===== config.mk =====
export PLATFORM = ihp-sg13g2
export DESIGN_NAME = rotation_slice_timer
export DESIGN_NICKNAME = d
export VERILOG_FILES = /design/src/rtl/rotation_slice_timer.sv
export SDC_FILE = /design/constraint.sdc
export NUM_CORES = 1
export LEC_CHECK = 0
export BUFFER_PORTS_ARGS = -buffer_cell sg13g2_buf_2
export CORE_MARGIN = 24
export CORE_UTILIZATION = 45
export CTS_CLUSTER_DIAMETER = 80
export DETAILED_ROUTE_END_ITERATION = 7
export PLACE_DENSITY = 0.73
export SLEW_MARGIN = 20
export SYNTH_ARGS = -nofsm -noshare
export SYNTH_HDL_FRONTEND = slang
export SYNTH_SLANG_ARGS = --single-unit

===== constraint.sdc =====
create_clock -name clk -period 3.8 [get_ports clk]
set_input_delay 0.76 -clock clk [delete_from_list [all_inputs] [get_ports clk]]
set_output_delay 0.76 -clock clk [all_outputs]
set_load 0.03 [all_outputs]

===== src/rtl/rotation_slice_timer.sv =====
// rotation_slice_timer
//   Derives the current image row (angular slice) of the rotating voxel display from a
//   once-per-revolution index sensor and a multi-mark magnetic encoder. The revolution period
//   is measured in clk cycles and turned into an exact fixed-point row step, so rows are
//   interpolated without accumulated rounding drift. A phase offset is added to the row, and a
//   req/ack handshake tells the consumer about row changes and counts the ones it missed.
//
// Ports
//   clk          clock
//   nReset       synchronous, active-low reset
//   mag_in       asynchronous encoder sensor
//   index_in     asynchronous index sensor, rising edge = revolution start
//   row_offset   phase offset added to the row (quasi-static)
//   row          current row, (raw_row + row_offset) mod NUM_ROWS
//   valid        high only while locked
//   index_pulse  one-cycle pulse at each revolution start while locked
//   row_req      row changed, waiting for row_ack
//   row_ack      consumer has taken the row
//   missed_cnt   row changes lost while row_req was pending, saturating
//   period       last accepted revolution period in clk cycles
module rotation_slice_timer #(
    parameter int unsigned CLK_FREQ    = 90_000_000,
    parameter int unsigned MIN_RPS     = 5,
    parameter int unsigned NUM_MARKS   = 720,
    parameter int unsigned NUM_ROWS    = 256,
    parameter int unsigned FRAC_BITS   = 8,
    parameter int unsigned SYNC_STAGES = 2,
    parameter int unsigned EDGE_MODE   = 0,
    localparam int unsigned TIMEOUT    = CLK_FREQ / MIN_RPS,
    localparam int unsigned RW         = $clog2(NUM_ROWS),
    localparam int unsigned CW         = $clog2(TIMEOUT + 1)
) (
    input  logic          clk,
    input  logic          nReset,
    input  logic          mag_in,
    input  logic          index_in,
    input  logic [RW-1:0] row_offset,
    output logic [RW-1:0] row,
    output logic          valid,
    output logic          index_pulse,
    output logic          row_req,
    input  logic          row_ack,
    output logic [7:0]    missed_cnt,
    output logic [CW-1:0] period
);

    localparam int unsigned MW = $clog2(2 * NUM_MARKS + 1);
    localparam int unsigned FW = CW + FRAC_BITS;

    typedef enum logic [1:0] {StUnsync, StAcquire, StLocked} state_e;

    state_e                 state_q, state_d;
    logic [SYNC_STAGES-1:0] mag_sync_q, idx_sync_q;
    logic                   mag_hist_q, idx_hist_q;
    logic [CW-1:0]          rev_cnt_q, rev_cnt_d;
    logic [MW-1:0]          mark_cnt_q, mark_cnt_d;
    logic [FW-1:0]          step_q, step_d;
    logic [FW-1:0]          acc_q, acc_d;
    logic [RW-1:0]          raw_q, raw_d;
    logic [RW-1:0]          row_q, row_d;
    logic                   pulse_q, pulse_d;
    logic                   req_q, req_d;
    logic [7:0]             miss_q, miss_d;
    logic [CW-1:0]          period_q, period_d;

    logic                   idx_ev, mag_ev, mag_s, idx_s;
    logic [CW-1:0]          period_meas;
    logic                   rev_good, timeout, load;
    logic [FW-1:0]          p_wide, acc_sum;

    assign mag_s  = mag_sync_q[SYNC_STAGES-1];
    assign idx_s  = idx_sync_q[SYNC_STAGES-1];
    assign idx_ev = idx_s & ~idx_hist_q;
    assign mag_ev = (EDGE_MODE != 0) ? (mag_s & ~mag_hist_q) : (mag_s ^ mag_hist_q);

    always_comb begin
        period_meas = rev_cnt_q + CW'(1);
        rev_good    = (mark_cnt_q == MW'(NUM_MARKS)) && (period_meas >= CW'(NUM_ROWS));
        timeout     = (rev_cnt_q == CW'(TIMEOUT - 1));

        state_d = state_q;
        case (state_q)
            StUnsync:  if (idx_ev) state_d = StAcquire;
            StAcquire: begin
                if (idx_ev) begin
                    if (rev_good) state_d = StLocked;
                end else if (timeout) begin
                    state_d = StUnsync;
                end
            end
            StLocked: begin
                if (idx_ev) begin
                    if (!rev_good) state_d = StAcquire;
                end else if (timeout) begin
                    state_d = StUnsync;
                end
            end
            default: state_d = StUnsync;
        endcase

        // Measurement counters restart on every index edge regardless of state.
        if (idx_ev) begin
            rev_cnt_d = '0;
        end else if (rev_cnt_q == CW'(TIMEOUT)) begin
            rev_cnt_d = rev_cnt_q;
        end else begin
            rev_cnt_d = rev_cnt_q + CW'(1);
        end
        mark_cnt_d = idx_ev ? '0 : mark_cnt_q;
        if (mag_ev && (mark_cnt_d != MW'(2 * NUM_MARKS))) mark_cnt_d = mark_cnt_d + MW'(1);

        // Step is P * 2^FRAC_BITS / NUM_ROWS; NUM_ROWS is a power of two so this is exact.
        load     = idx_ev && (state_d == StLocked);
        p_wide   = {{FRAC_BITS{1'b0}}, period_meas};
        step_d   = load ? ((p_wide << FRAC_BITS) >> RW) : step_q;
        period_d = load ? period_meas : period_q;

        // Rows advance while locked; an index edge restarts at row 0 and the new step
        // takes effect from the following cycle.
        acc_sum = acc_q + (FW'(1) << FRAC_BITS);
        acc_d   = '0;
        raw_d   = '0;
        if (state_d == StLocked && !idx_ev) begin
            acc_d = acc_sum;
            raw_d = raw_q;
            if (acc_sum >= step_q) begin
                acc_d = acc_sum - step_q;
                if (raw_q != RW'(NUM_ROWS - 1)) raw_d = raw_q + RW'(1);
            end
        end

        row_d   = raw_d + row_offset;
        pulse_d = load;

        req_d  = req_q;
        miss_d = miss_q;
        if (state_d != StLocked) begin
            req_d = 1'b0;
        end else if (raw_d != raw_q) begin
            req_d = 1'b1;
            if (req_q && !row_ack && (miss_q != 8'hFF)) miss_d = miss_q + 8'd1;
        end else if (row_ack) begin
            req_d = 1'b0;
        end
    end

    always_ff @(posedge clk) begin
        if (!nReset) begin
            state_q    <= StUnsync;
            mag_sync_q <= '0;
            idx_sync_q <= '0;
            mag_hist_q <= 1'b0;
            idx_hist_q <= 1'b0;
            rev_cnt_q  <= '0;
            mark_cnt_q <= '0;
            step_q     <= '0;
            acc_q      <= '0;
            raw_q      <= '0;
            row_q      <= row_offset;
            pulse_q    <= 1'b0;
            req_q      <= 1'b0;
            miss_q     <= '0;
            period_q   <= '0;
        end else begin
            state_q    <= state_d;
            mag_sync_q <= {mag_sync_q[SYNC_STAGES-2:0], mag_in};
            idx_sync_q <= {idx_sync_q[SYNC_STAGES-2:0], index_in};
            mag_hist_q <= mag_s;
            idx_hist_q <= idx_s;
            rev_cnt_q  <= rev_cnt_d;
            mark_cnt_q <= mark_cnt_d;
            step_q     <= step_d;
            acc_q      <= acc_d;
            raw_q      <= raw_d;
            row_q      <= row_d;
            pulse_q    <= pulse_d;
            req_q      <= req_d;
            miss_q     <= miss_d;
            period_q   <= period_d;
        end
    end

    assign row         = row_q;
    assign valid       = (state_q == StLocked);
    assign index_pulse = pulse_q;
    assign row_req     = req_q;
    assign missed_cnt  = miss_q;
    assign period      = period_q;

endmodule

==> results.md, run 1 <==
* Hold_sp: mag_sync_q[0]
* CP peak stage delay at ~0.31 ns
* Worst hold path class: reg -> reg
* Hold depth at 1
* Core area at roughly 34000 um^2
* Total grt overflow at 0
* Yosys top cell area share at 40.4%
* Fmax at around 0.31 GHz
* CTS buffer count at 49
* Global-route wire length before repair at between 40000 and 50000 um
* # DRC at 0
* Metal4 wire len at 868 um
* Vias in the first global route at 7273
* Fill count at around 1900
* Vias per std cell at about 5.8
* Status: finished, violations left
* Clock-pin slew on the worst setup and hold paths at approximately 0.02 ns
* RSZ-0062 raised after global routing: false
* Final net count at ~1300
* Antenna viol nets, final at 0
* Detailed Route WL at between 20000 and 30000 um
* Num ports at 57
* Worst path cell trace: nand4_1, buf_1, nor4_2, xnor2_1, inv_1, a221oi_1, nand3b_1, a21o_1, nand3_1, a221oi_1, or4_1, and4_2, o21ai_1, a21o_1, nand3_1, xnor2_1
* Pre-Repair DR Iteration Count at 4
* Setup tns final at 0 ns
* Antenna violations before repair at 0
* Total Routing Usage GR at a little under 7%
* Slew @ Worst Pin at between 0.4 and 0.5 ns
* Synthesized flop and latch total at 128
* Detailed placement HPWL at ~21000 um
* Worst r2r path cells at 16
* Synth Flop Type: dfrbpq_1
* CTS Sinks at ~130
* Final hold violations at 0
* Critical path arrival at between 3 and 4 ns
* Starting Density at between 40% and 50%
* CTS tree: done
* Most frequent cells in the layout: nor2_1 (154), dfrbpq_1 (128), tiehi (128)
* Hold buffers post-CTS at 0
* H-tree levels at 5
* WL Metal2 at around 15000 um
* CP endpoint kind: flip-flop
* Cell area after synthesis at between 15000 and 20000 um^2
* Slowest cell on crit path: a221oi_1
* Netlist cell types at 36
* Die area at roughly 55000 um^2
* Share of cells above drive strength 1 at between 9 and 10%
* R2R Path Start: acc_q[13]
* Port buffer count at 56
* Leakage Power at roughly 1100 nW
* Clock Latency Late Sink at about 0.37 ns
* Worst VDD drop at roughly 0.006 V
* Commonest non-fill, non-tap cell in the layout: nor2_1
* Post-CTS sizing at 0
* Failing checks: max-fanout violations
* DR WL Metal3 at around 12000 um
* Reg-to-reg setup timing slack at between 0.5 and 0.6 ns
* Max-cap viol count at 0
* Post-CTS setup buffer count at 0
* Worst reg2reg path endpoint: row[5]
* Drt initial violations at 333
* Crit path kind: reg -> reg
* Worst min-delay path endpoint: mag_sync_q[1]
* Area leader, netlist: dfrbpq_1
* Max Used Layer: Metal4
* Largest net degree at the start of global routing at 17
* Synthesis warning total at 1
* Dominant cells by area after synthesis: dfrbpq_1 (40%), xnor2_1 (8.2%), nor2_1 (7.2%)
* Period utilization at a little over four fifths
* DIE HEIGHT at ~230 um
* Area Growth Syn to Fin at 16.2%
* Startpoint Class: flip-flop
* Worst Clk Skew at 0.00793 ns
* Max transition margin at between 80% and 90%
* Max Slew Vio Count at 0
* Family with the most delay on the worst path: simple AND/OR/NAND/NOR gates
* Max Fanout on Critical Path at 7
* Fin util at about 54%
* Worst Path Required at slightly above 4 ns
* Buf+Inv Stages, Crit Path at 2
* Crit. Startpoint: acc_q[13]
* Number of setup violations in the final report at 0
* Tap cell count at 0
* Root Buffer: buf_8
* Cells after Synth at 1069
* Synthesized area per cell at around 15 um^2
* Avg WL per Cell at roughly 22 um
* # diodes at 0
* Post-synthesis sequential area ratio at between 40 and 50%
* Cell Pwr Density at ~200 nW/um^2
* Routed vias at between 7000 and 8000
* Die W at around 230 um
* Clock tree buffer depth at 3
* # rows at between 40 and 50
* RD Place Congestion at about 0.48
* Min Tclk post-route at 3.20 ns
* Max-fanout violation count at 1
-- layer usage --
metal / up-vias / GRT usage, %
Metal1: 3947 / -
Metal2: 3189 / 16.9
Metal3: 171 / 10.9
Metal4: 0 / 0.0399
Metal5: - / 0
-- sequential cells by signal (all words and copies together) (netlist names), 2 cells and up --
register and flops:
acc_q 33, period 25, rev_cnt_q 25, mark_cnt_q 11, missed_cnt 8, raw_q 8, row 8, idx_sync_q 2
mag_sync_q 2, state_q 2
-- area by class of cell --
cell class	count	area [um^2]	share of cell area [%]
Multi-Input combinational cell	811	8240	45.7
Clock buffer	49	1500	8.34
Timing Repair Buffer	94	784	4.35
Sequential cell	128	6270	34.8
Tie cell	128	929	5.15
Inverter	54	294	1.63
-- metrics by stage --
stage          setup WS [ns]  std cells  hold WS [ns]  cell area, um^2  power (W)
2_1_floorplan           1.10       1196         0.249            16400    0.00189
6_report               0.599       1264         0.260            18000    0.00365
3_3_place_gp           0.716       1215         0.252            16500    0.00191
4_1_cts                0.599       1264         0.260            18000    0.00367
5_1_grt                0.220       1264         0.267            18000    0.00376
3_5_place_dp           0.612       1215         0.254            16500    0.00191
-- worst reg2reg max path, stage delays in order, from the launching register on --
cell and delay [ns]:
dfrbpq_1 0.25, nand4_1 0.29, buf_1 0.21, nor4_2 0.28, xnor2_1 0.25, inv_1 0.07
a221oi_1 0.31, nand3b_1 0.19, a21o_1 0.19, nand3_1 0.10, a221oi_1 0.13, or4_1 0.25
and4_2 0.12, o21ai_1 0.11, a21o_1 0.13, nand3_1 0.09, xnor2_1 0.11
-- power by group --
group,internal [W],switching (W),total (W)
Sequential,0.00183,0.00000435,0.00184
Clock,0.00125,0.000508,0.00175
Combinational,0.0000171,0.0000416,0.0000588
Total,0.00310,0.000554,0.00365
-- worst max-delay path by stage --
stage,endpoint,slack (ns),cells after the start
after floorplan,row[7],1.10,19
after global placement,missed_cnt[2],0.72,15
after detailed placement,row[5],0.61,16
after CTS,row[5],0.60,16
after global routing,row[5],0.22,16
final,row[5],0.60,16
-- logic make-up after synthesis --
kind of cell	share of synthesized area [%]
other cells	0.0468
mux	1.41
compound gates	10.6
simple gates	29.1
xor+xnor	12.0
buf+inv	6.42
flops	40.4
-- synth_stat cells, types with 2 or more instances --
cell type  number
nand2_1       110
xnor2_1        88
buf_2          17
or2_1           9
nand3b_1        6
nor4_1         18
nor2b_1        19
dfrbpq_1      128
or4_1           7
a22oi_1         9
o21ai_1        74
or3_1           7
nor3_1         27
a221oi_1       16
buf_8           6
and2_1         32
and4_1         10
mux2_1         10
nand2b_1       26
buf_4           4
nand4_1        25
nor2_1        154
nor3_2          3
buf_1          48
nor4_2          5
a21oi_1        37
and3_1         12
inv_1          54
a21o_1         23
xor2_1         40
nand2_2         2
nand3_1        39
Note: power is estimated with default switching activity, not from simulation.
==> inputs of run 2 (changes only) <==
==> constraint.sdc (replaced) <==
create_clock -name clk -period 3.3 [get_ports clk]
set_input_delay 0.66 -clock clk [delete_from_list [all_inputs] [get_ports clk]]
set_output_delay 0.66 -clock clk [all_outputs]
set_load 0.03 [all_outputs]
==> results.md, run 2 (synthesized netlist as in run 1, its figures left out) <==
* DIE HEIGHT at 234 um (unchanged)
* Tap cell count at 0 (unchanged)
* Status: finished, violations left
* Critical path arrival at 3.30 ns (-0.15 ns)
* Setup tns final at 0 ns (unchanged)
* Num ports at 57 (unchanged)
* Clock Latency Late Sink at 0.37 ns (about the same)
* Starting Density at 46.2% (unchanged)
* Largest net degree at the start of global routing at 17 (unchanged)
* Area Growth Syn to Fin at 16.7%
* Final instance area at 18100 um^2 (+0.45%)
* Worst VDD drop at 0.00424 V (-30%)
* Slowest cell on crit path: nand3_1
* Cell Pwr Density at 232 nW/um^2 (+15%)
* CTS Sinks at 128 (unchanged)
* Max Fanout on Critical Path at 8 (+1)
* Post-CTS sizing at 0 (unchanged)
* Die area at 54600 um^2 (unchanged)
* Worst r2r path cells at 16 (unchanged)
* Worst hold path class: reg -> reg
* Family with the most delay on the worst path: simple AND/OR/NAND/NOR gates
* Max Slew Vio Count at 0 (unchanged)
* Share of cells above drive strength 1 at 9.66% (+0.41 points)
* Final hold violations at 0 (unchanged)
* Startpoint Class: flip-flop
* Min Tclk post-route at 3.05 ns (-0.146 ns)
* Reg-to-reg setup timing slack at 0.25 ns (-0.35 ns)
* Failing checks: max-fanout violations
* Detailed Route WL at 28000 um (+1.0%)
* Vias per std cell at 5.78 (about the same)
* Commonest non-fill, non-tap cell in the layout: nor2_1
* RD Place Congestion at 0.486 (+0.71%)
* Worst Clk Skew at 0.0111 ns (+0.00314 ns)
* CP endpoint kind: flip-flop
* Worst Path Required at 3.55 ns (-0.50 ns)
* # diodes at 0 (unchanged)
* CTS tree: done
* Global-route wire length before repair at 44800 um (+0.38%)
* # rows at 48 (unchanged)
* Antenna violations before repair at 0 (unchanged)
* CTS buffer count at 49 (unchanged)
* Max-cap viol count at 0 (unchanged)
* Dpl cells at 1220 (+0.41%)
* Core area at 33600 um^2 (unchanged)
* Post-CTS setup buffer count at 0 (unchanged)
* Fmax at 0.327 GHz (+4.8%)
* Reg with most FFs: acc_q
* Clock tree buffer depth at 3 (unchanged)
* Clock-pin slew on the worst setup and hold paths at 0.02 ns (about the same)
* Slew @ Worst Pin at 0.487 ns (+0.00893 ns)
* H-tree levels at 5 (unchanged)
* Max-fanout violation count at 1 (unchanged)
* Pre-Repair DR Iteration Count at 4 (unchanged)
* Total grt overflow at 0 (unchanged)
* Max transition margin at 80.6% (-0.36 points)
* Port buffer count at 56 (unchanged)
* Die W at 234 um (unchanged)
* RSZ-0062 raised after global routing: false
* Period utilization at 92.6% (+8.3 points)
* Detailed placement HPWL at 21100 um (+1.2%)
* Avg WL per Cell at 22.0 um (+0.29%)
* Number of setup violations in the final report at 0 (unchanged)
* Most frequent cells in the layout: nor2_1 (154), dfrbpq_1 (128), tiehi (128)
* # DRC at 0 (unchanged)
* Fin util at 53.9% (+0.24 points)
* Drt initial violations at 350 (+5.1%)
* Root Buffer: buf_8
* Routed vias at 7358 (+0.70%)
* Crit path kind: reg -> reg
* Leakage Power at 1060 nW (about the same)
* Buf+Inv Stages, Crit Path at 1 (-1)
* CP Depth at 16 (unchanged)
* Max reg flops at 33 (unchanged)
* Hold buffers post-CTS at 0 (unchanged)
* Hold depth at 1 (unchanged)
* Worst path cell trace: buf_1, nand3_1, nor2_1, xnor2_1, nor3_1, nand2b_1, and4_1, a21o_1, nand3_1, a221oi_1, or4_1, nand4_1, a21oi_1, nor3_1, nor3_2, xor2_1
* Non-filler cells, final at 1273 (+0.71%)
* CP peak stage delay at 0.26 ns (-0.05 ns)
* Antenna viol nets, final at 0 (unchanged)
* Vias in the first global route at 7257 (-0.22%)
* Post-DP Area at 16600 um^2 (+0.26%)
* Total Routing Usage GR at 6.84% (+0.048 points)
* Final net count at 1288 (+0.70%)
-- run 2: cell count changes in the layout (fill, tap and decap cells not counted), sizes merged --
cell / before / now
buf: 143 / 152
-- run 2: worst reg2reg max path: cells and delay by family (launching register included) --
kind                      cells  stage delay, ns
xor gates and xnor gates      2            0.30
buffers and inverters         1            0.18
and+or+nand+nor              10            1.66
AOI/OAI and AO/OA             3            0.63
DFF                           1            0.17
-- run 2: metrics by stage --
step	total power, W	hold slack (ns)	setup WS, ns
after floorplan	0.00218	0.249	0.596
after global placement	0.00220	0.251	0.341
after detailed placement	0.00220	0.251	0.212
after CTS	0.00422	0.257	0.212
after global routing	0.00431	0.266	0.0157
final	0.00420	0.257	0.245
-- run 2: worst paths after layout --
| check | from | end |
|---|---|---|
| worst max-delay path | acc_q[9] | row[6] |
| worst min-delay path | mag_sync_q[0] | mag_sync_q[1] |
| worst max register to register | acc_q[9] | row[6] |
| worst min register to register | mag_sync_q[0] | mag_sync_q[1] |
-- run 2: cell type report --
class	instances	area, um^2
Fill cell	1901	15500
Multi-Input combinational cell	811	8240
Sequential cell	128	6270
Clock buffer	49	1500
Tie cell	128	929
Timing Repair Buffer	103	865
Inverter	54	294
-- run 2: metal layers --
| metal | vias to the layer above | wire [um] | track usage [%] |
|---|---|---|---|
| Metal4 | 0 | 925 | 0.112 |
| Metal2 | 3229 | 15000 | 17.3 |
| Metal1 | 3967 | - | - |
| Metal3 | 162 | 12000 | 10.7 |
| Metal5 | - | 0 | 0 |
-- run 2: report_power, final --
part	switching, W	total [W]	internal (W)
clock	0.000583	0.00202	0.00143
sequential	0.00000513	0.00212	0.00211
combinational	0.0000483	0.0000682	0.0000197
==> inputs of run 3 (changes only) <==
--- a/config.mk
+++ b/config.mk
@@ -6,6 +6,7 @@
 export NUM_CORES = 1
 export LEC_CHECK = 0
 export BUFFER_PORTS_ARGS = -buffer_cell sg13g2_buf_2
+export CORE_ASPECT_RATIO = 1.4
 export CORE_MARGIN = 24
 export CORE_UTILIZATION = 45
 export CTS_CLUSTER_DIAMETER = 80
==> results.md, run 3 (synthesized netlist as in run 1, its figures left out) <==
* Max reg flops at 33 (unchanged)
* Final Power at 0.00420 W (about the same)
* Metal4 wire len at 1220 um (+32%)
* Detailed placement HPWL at 21100 um (-0.13%)
* CTS Sinks at 128 (unchanged)
* Reg-to-reg setup timing slack at 0.29 ns (+0.05 ns)
* Non-filler cells, final at 1274 (+0.079%)
* Total grt overflow at 0 (unchanged)
* Pre-Repair DR Iteration Count at 5 (+1)
* Max transition margin at 81.5% (+0.96 points)
* CTS buffer count at 49 (unchanged)
* Avg WL per Cell at 21.6 um (-1.5%)
* Max-cap viol count at 0 (unchanged)
* # rows at 57 (+19%)
* Die W at 205 um (-12%)
* Tap cell count at 0 (unchanged)
* Leakage Power at 1060 nW (-0.41%)
* Clock Latency Late Sink at 0.37 ns (about the same)
* Failing checks: max-fanout violations
* CP endpoint kind: flip-flop
* Die area at 54900 um^2 (+0.46%)
* Worst Clk Skew at 0.00756 ns (-0.00351 ns)
* RD Place Congestion at 0.497 (+2.4%)
* RSZ-0062 raised after global routing: false
* Worst reg2reg path endpoint: row[7]
* Most frequent cells in the layout: nor2_1 (154), dfrbpq_1 (128), tiehi (128)
* Period utilization at 91.2% (-1.4 points)
* # DRC at 0 (unchanged)
* Worst VDD drop at 0.00388 V (-8.5%)
* Final instance area at 18100 um^2 (about the same)
* Vias in the first global route at 7184 (-1.0%)
* H-tree levels at 5 (unchanged)
* Largest net degree at the start of global routing at 17 (unchanged)
* Post-CTS sizing at 0 (unchanged)
* Max Fanout on Critical Path at 7 (-1)
* CTS tree: done
* Routed vias at 7309 (-0.67%)
* Drt initial violations at 440 (+26%)
* Worst min-delay path endpoint: idx_sync_q[1]
* DIE HEIGHT at 268 um (+15%)
* Min Tclk post-route at 3.01 ns (-0.0461 ns)
* Hold depth at 1 (unchanged)
* Commonest non-fill, non-tap cell in the layout: nor2_1
* Dpl cells at 1223 (+0.25%)
* Fmax at 0.332 GHz (+1.5%)
* Final hold violations at 0 (unchanged)
* Post-DP Area at 16600 um^2 (+0.13%)
* Slew @ Worst Pin at 0.463 ns (-0.0241 ns)
* Clock-pin slew on the worst setup and hold paths at 0.03 ns (about the same)
* Worst r2r path cells at 16 (unchanged)
* Final net count at 1289 (+0.078%)
* DR WL Metal3 at 10700 um (-11%)
* Port buffer count at 56 (unchanged)
* Crit path kind: reg -> reg
* Root Buffer: buf_8
* Starting Density at 46.0% (-0.13 points)
* Num ports at 57 (unchanged)
* WL Metal2 at 15700 um (+4.4%)
* Hold_sp: idx_sync_q[0]
* Global-route wire length before repair at 44600 um (-0.45%)
* R2R Path Start: acc_q[13]
* Clock tree buffer depth at 3 (unchanged)
* Critical path arrival at 3.25 ns (-0.05 ns)
* Share of cells above drive strength 1 at 9.34% (-0.32 points)
* Worst Path Required at 3.54 ns (about the same)
* Antenna violations before repair at 0 (unchanged)
* Max-fanout violation count at 1 (unchanged)
* Status: finished, violations left
* Detailed Route WL at 27600 um (-1.4%)
* # diodes at 0 (unchanged)
* Startpoint Class: flip-flop
* Core area at 33700 um^2 (+0.29%)
* Number of setup violations in the final report at 0 (unchanged)
* Cell Pwr Density at 232 nW/um^2 (about the same)
* Antenna viol nets, final at 0 (unchanged)
* Total Routing Usage GR at 6.78% (-0.063 points)
* Vias per std cell at 5.74 (-0.74%)
* Fin util at 53.7% (-0.14 points)
* Area Growth Syn to Fin at 16.7% (about the same)
* Setup tns final at 0 ns (unchanged)
* Worst hold path class: reg -> reg
* Reg with most FFs: acc_q
* Max Slew Vio Count at 0 (unchanged)
[run 3: worst max-delay path: stages (launching register included)]
cell and delay, ns:
dfrbpq_1 0.26, nand4_1 0.14, buf_1 0.18, or4_1 0.28, xnor2_1 0.20, a221oi_1 0.19
nor4_2 0.17, nand3b_1 0.14, a21o_1 0.13, nand3_1 0.15, a221oi_1 0.24, or4_1 0.17
nand4_1 0.15, a21o_1 0.18, and4_1 0.10, nor3_1 0.10, nand3_1 0.09
[run 3: what timing repair did]
item | 4_1_cts | 5_1_grt
hold buffers | 0 | 0
setup buffers | 0 | 2
hold endpoints to repair | 0 | 0
endpoints found under the setup margin | 0 | 4
[run 3: where the power goes]
group | internal, W | switching (W) | total (W)
Clock | 0.00143 | 0.000583 | 0.00202
Combinational | 0.0000197 | 0.0000487 | 0.0000685
Sequential | 0.00211 | 0.00000516 | 0.00212
Total | 0.00357 | 0.000637 | 0.00420
[run 3: cell type report]
cell class / count / area (um^2)
flip-flops and latches: 128 / 6270
tie cells: 128 / 929
repair buffers: 104 / 871
inverters: 54 / 294
fillers: 1959 / 15600
clock buffers: 49 / 1500
multi-input cells: 811 / 8240
[run 3: per-layer routing]
layer	track usage, %	share of wire, %	vias to the layer above
Metal5	0	0	-
Metal4	0.190	4.4	0
Metal3	9.52	39	195
Metal2	18.4	57	3142
Metal1	-	-	3972
[run 3: how the worst max path moves through the flow]
stage                     startpoint  endpoint  slack (ns)  depth (start not counted)
final                      acc_q[13]    row[7]        0.29                         16
after global routing       acc_q[13]    row[7]        0.02                         16
after CTS                  acc_q[10]    row[7]        0.24                         16
after detailed placement   acc_q[10]    row[7]        0.26                         16
after global placement     acc_q[10]    row[7]        0.33                         14
after floorplan            acc_q[14]    row[7]        0.60                         19
[run 3: stage by stage]
stage	hold WS (ns)	setup WS [ns]
6_report	0.260	0.291
5_1_grt	0.271	0.0157
4_1_cts	0.259	0.238
3_5_place_dp	0.253	0.256
3_3_place_gp	0.251	0.329
2_1_floorplan	0.249	0.596
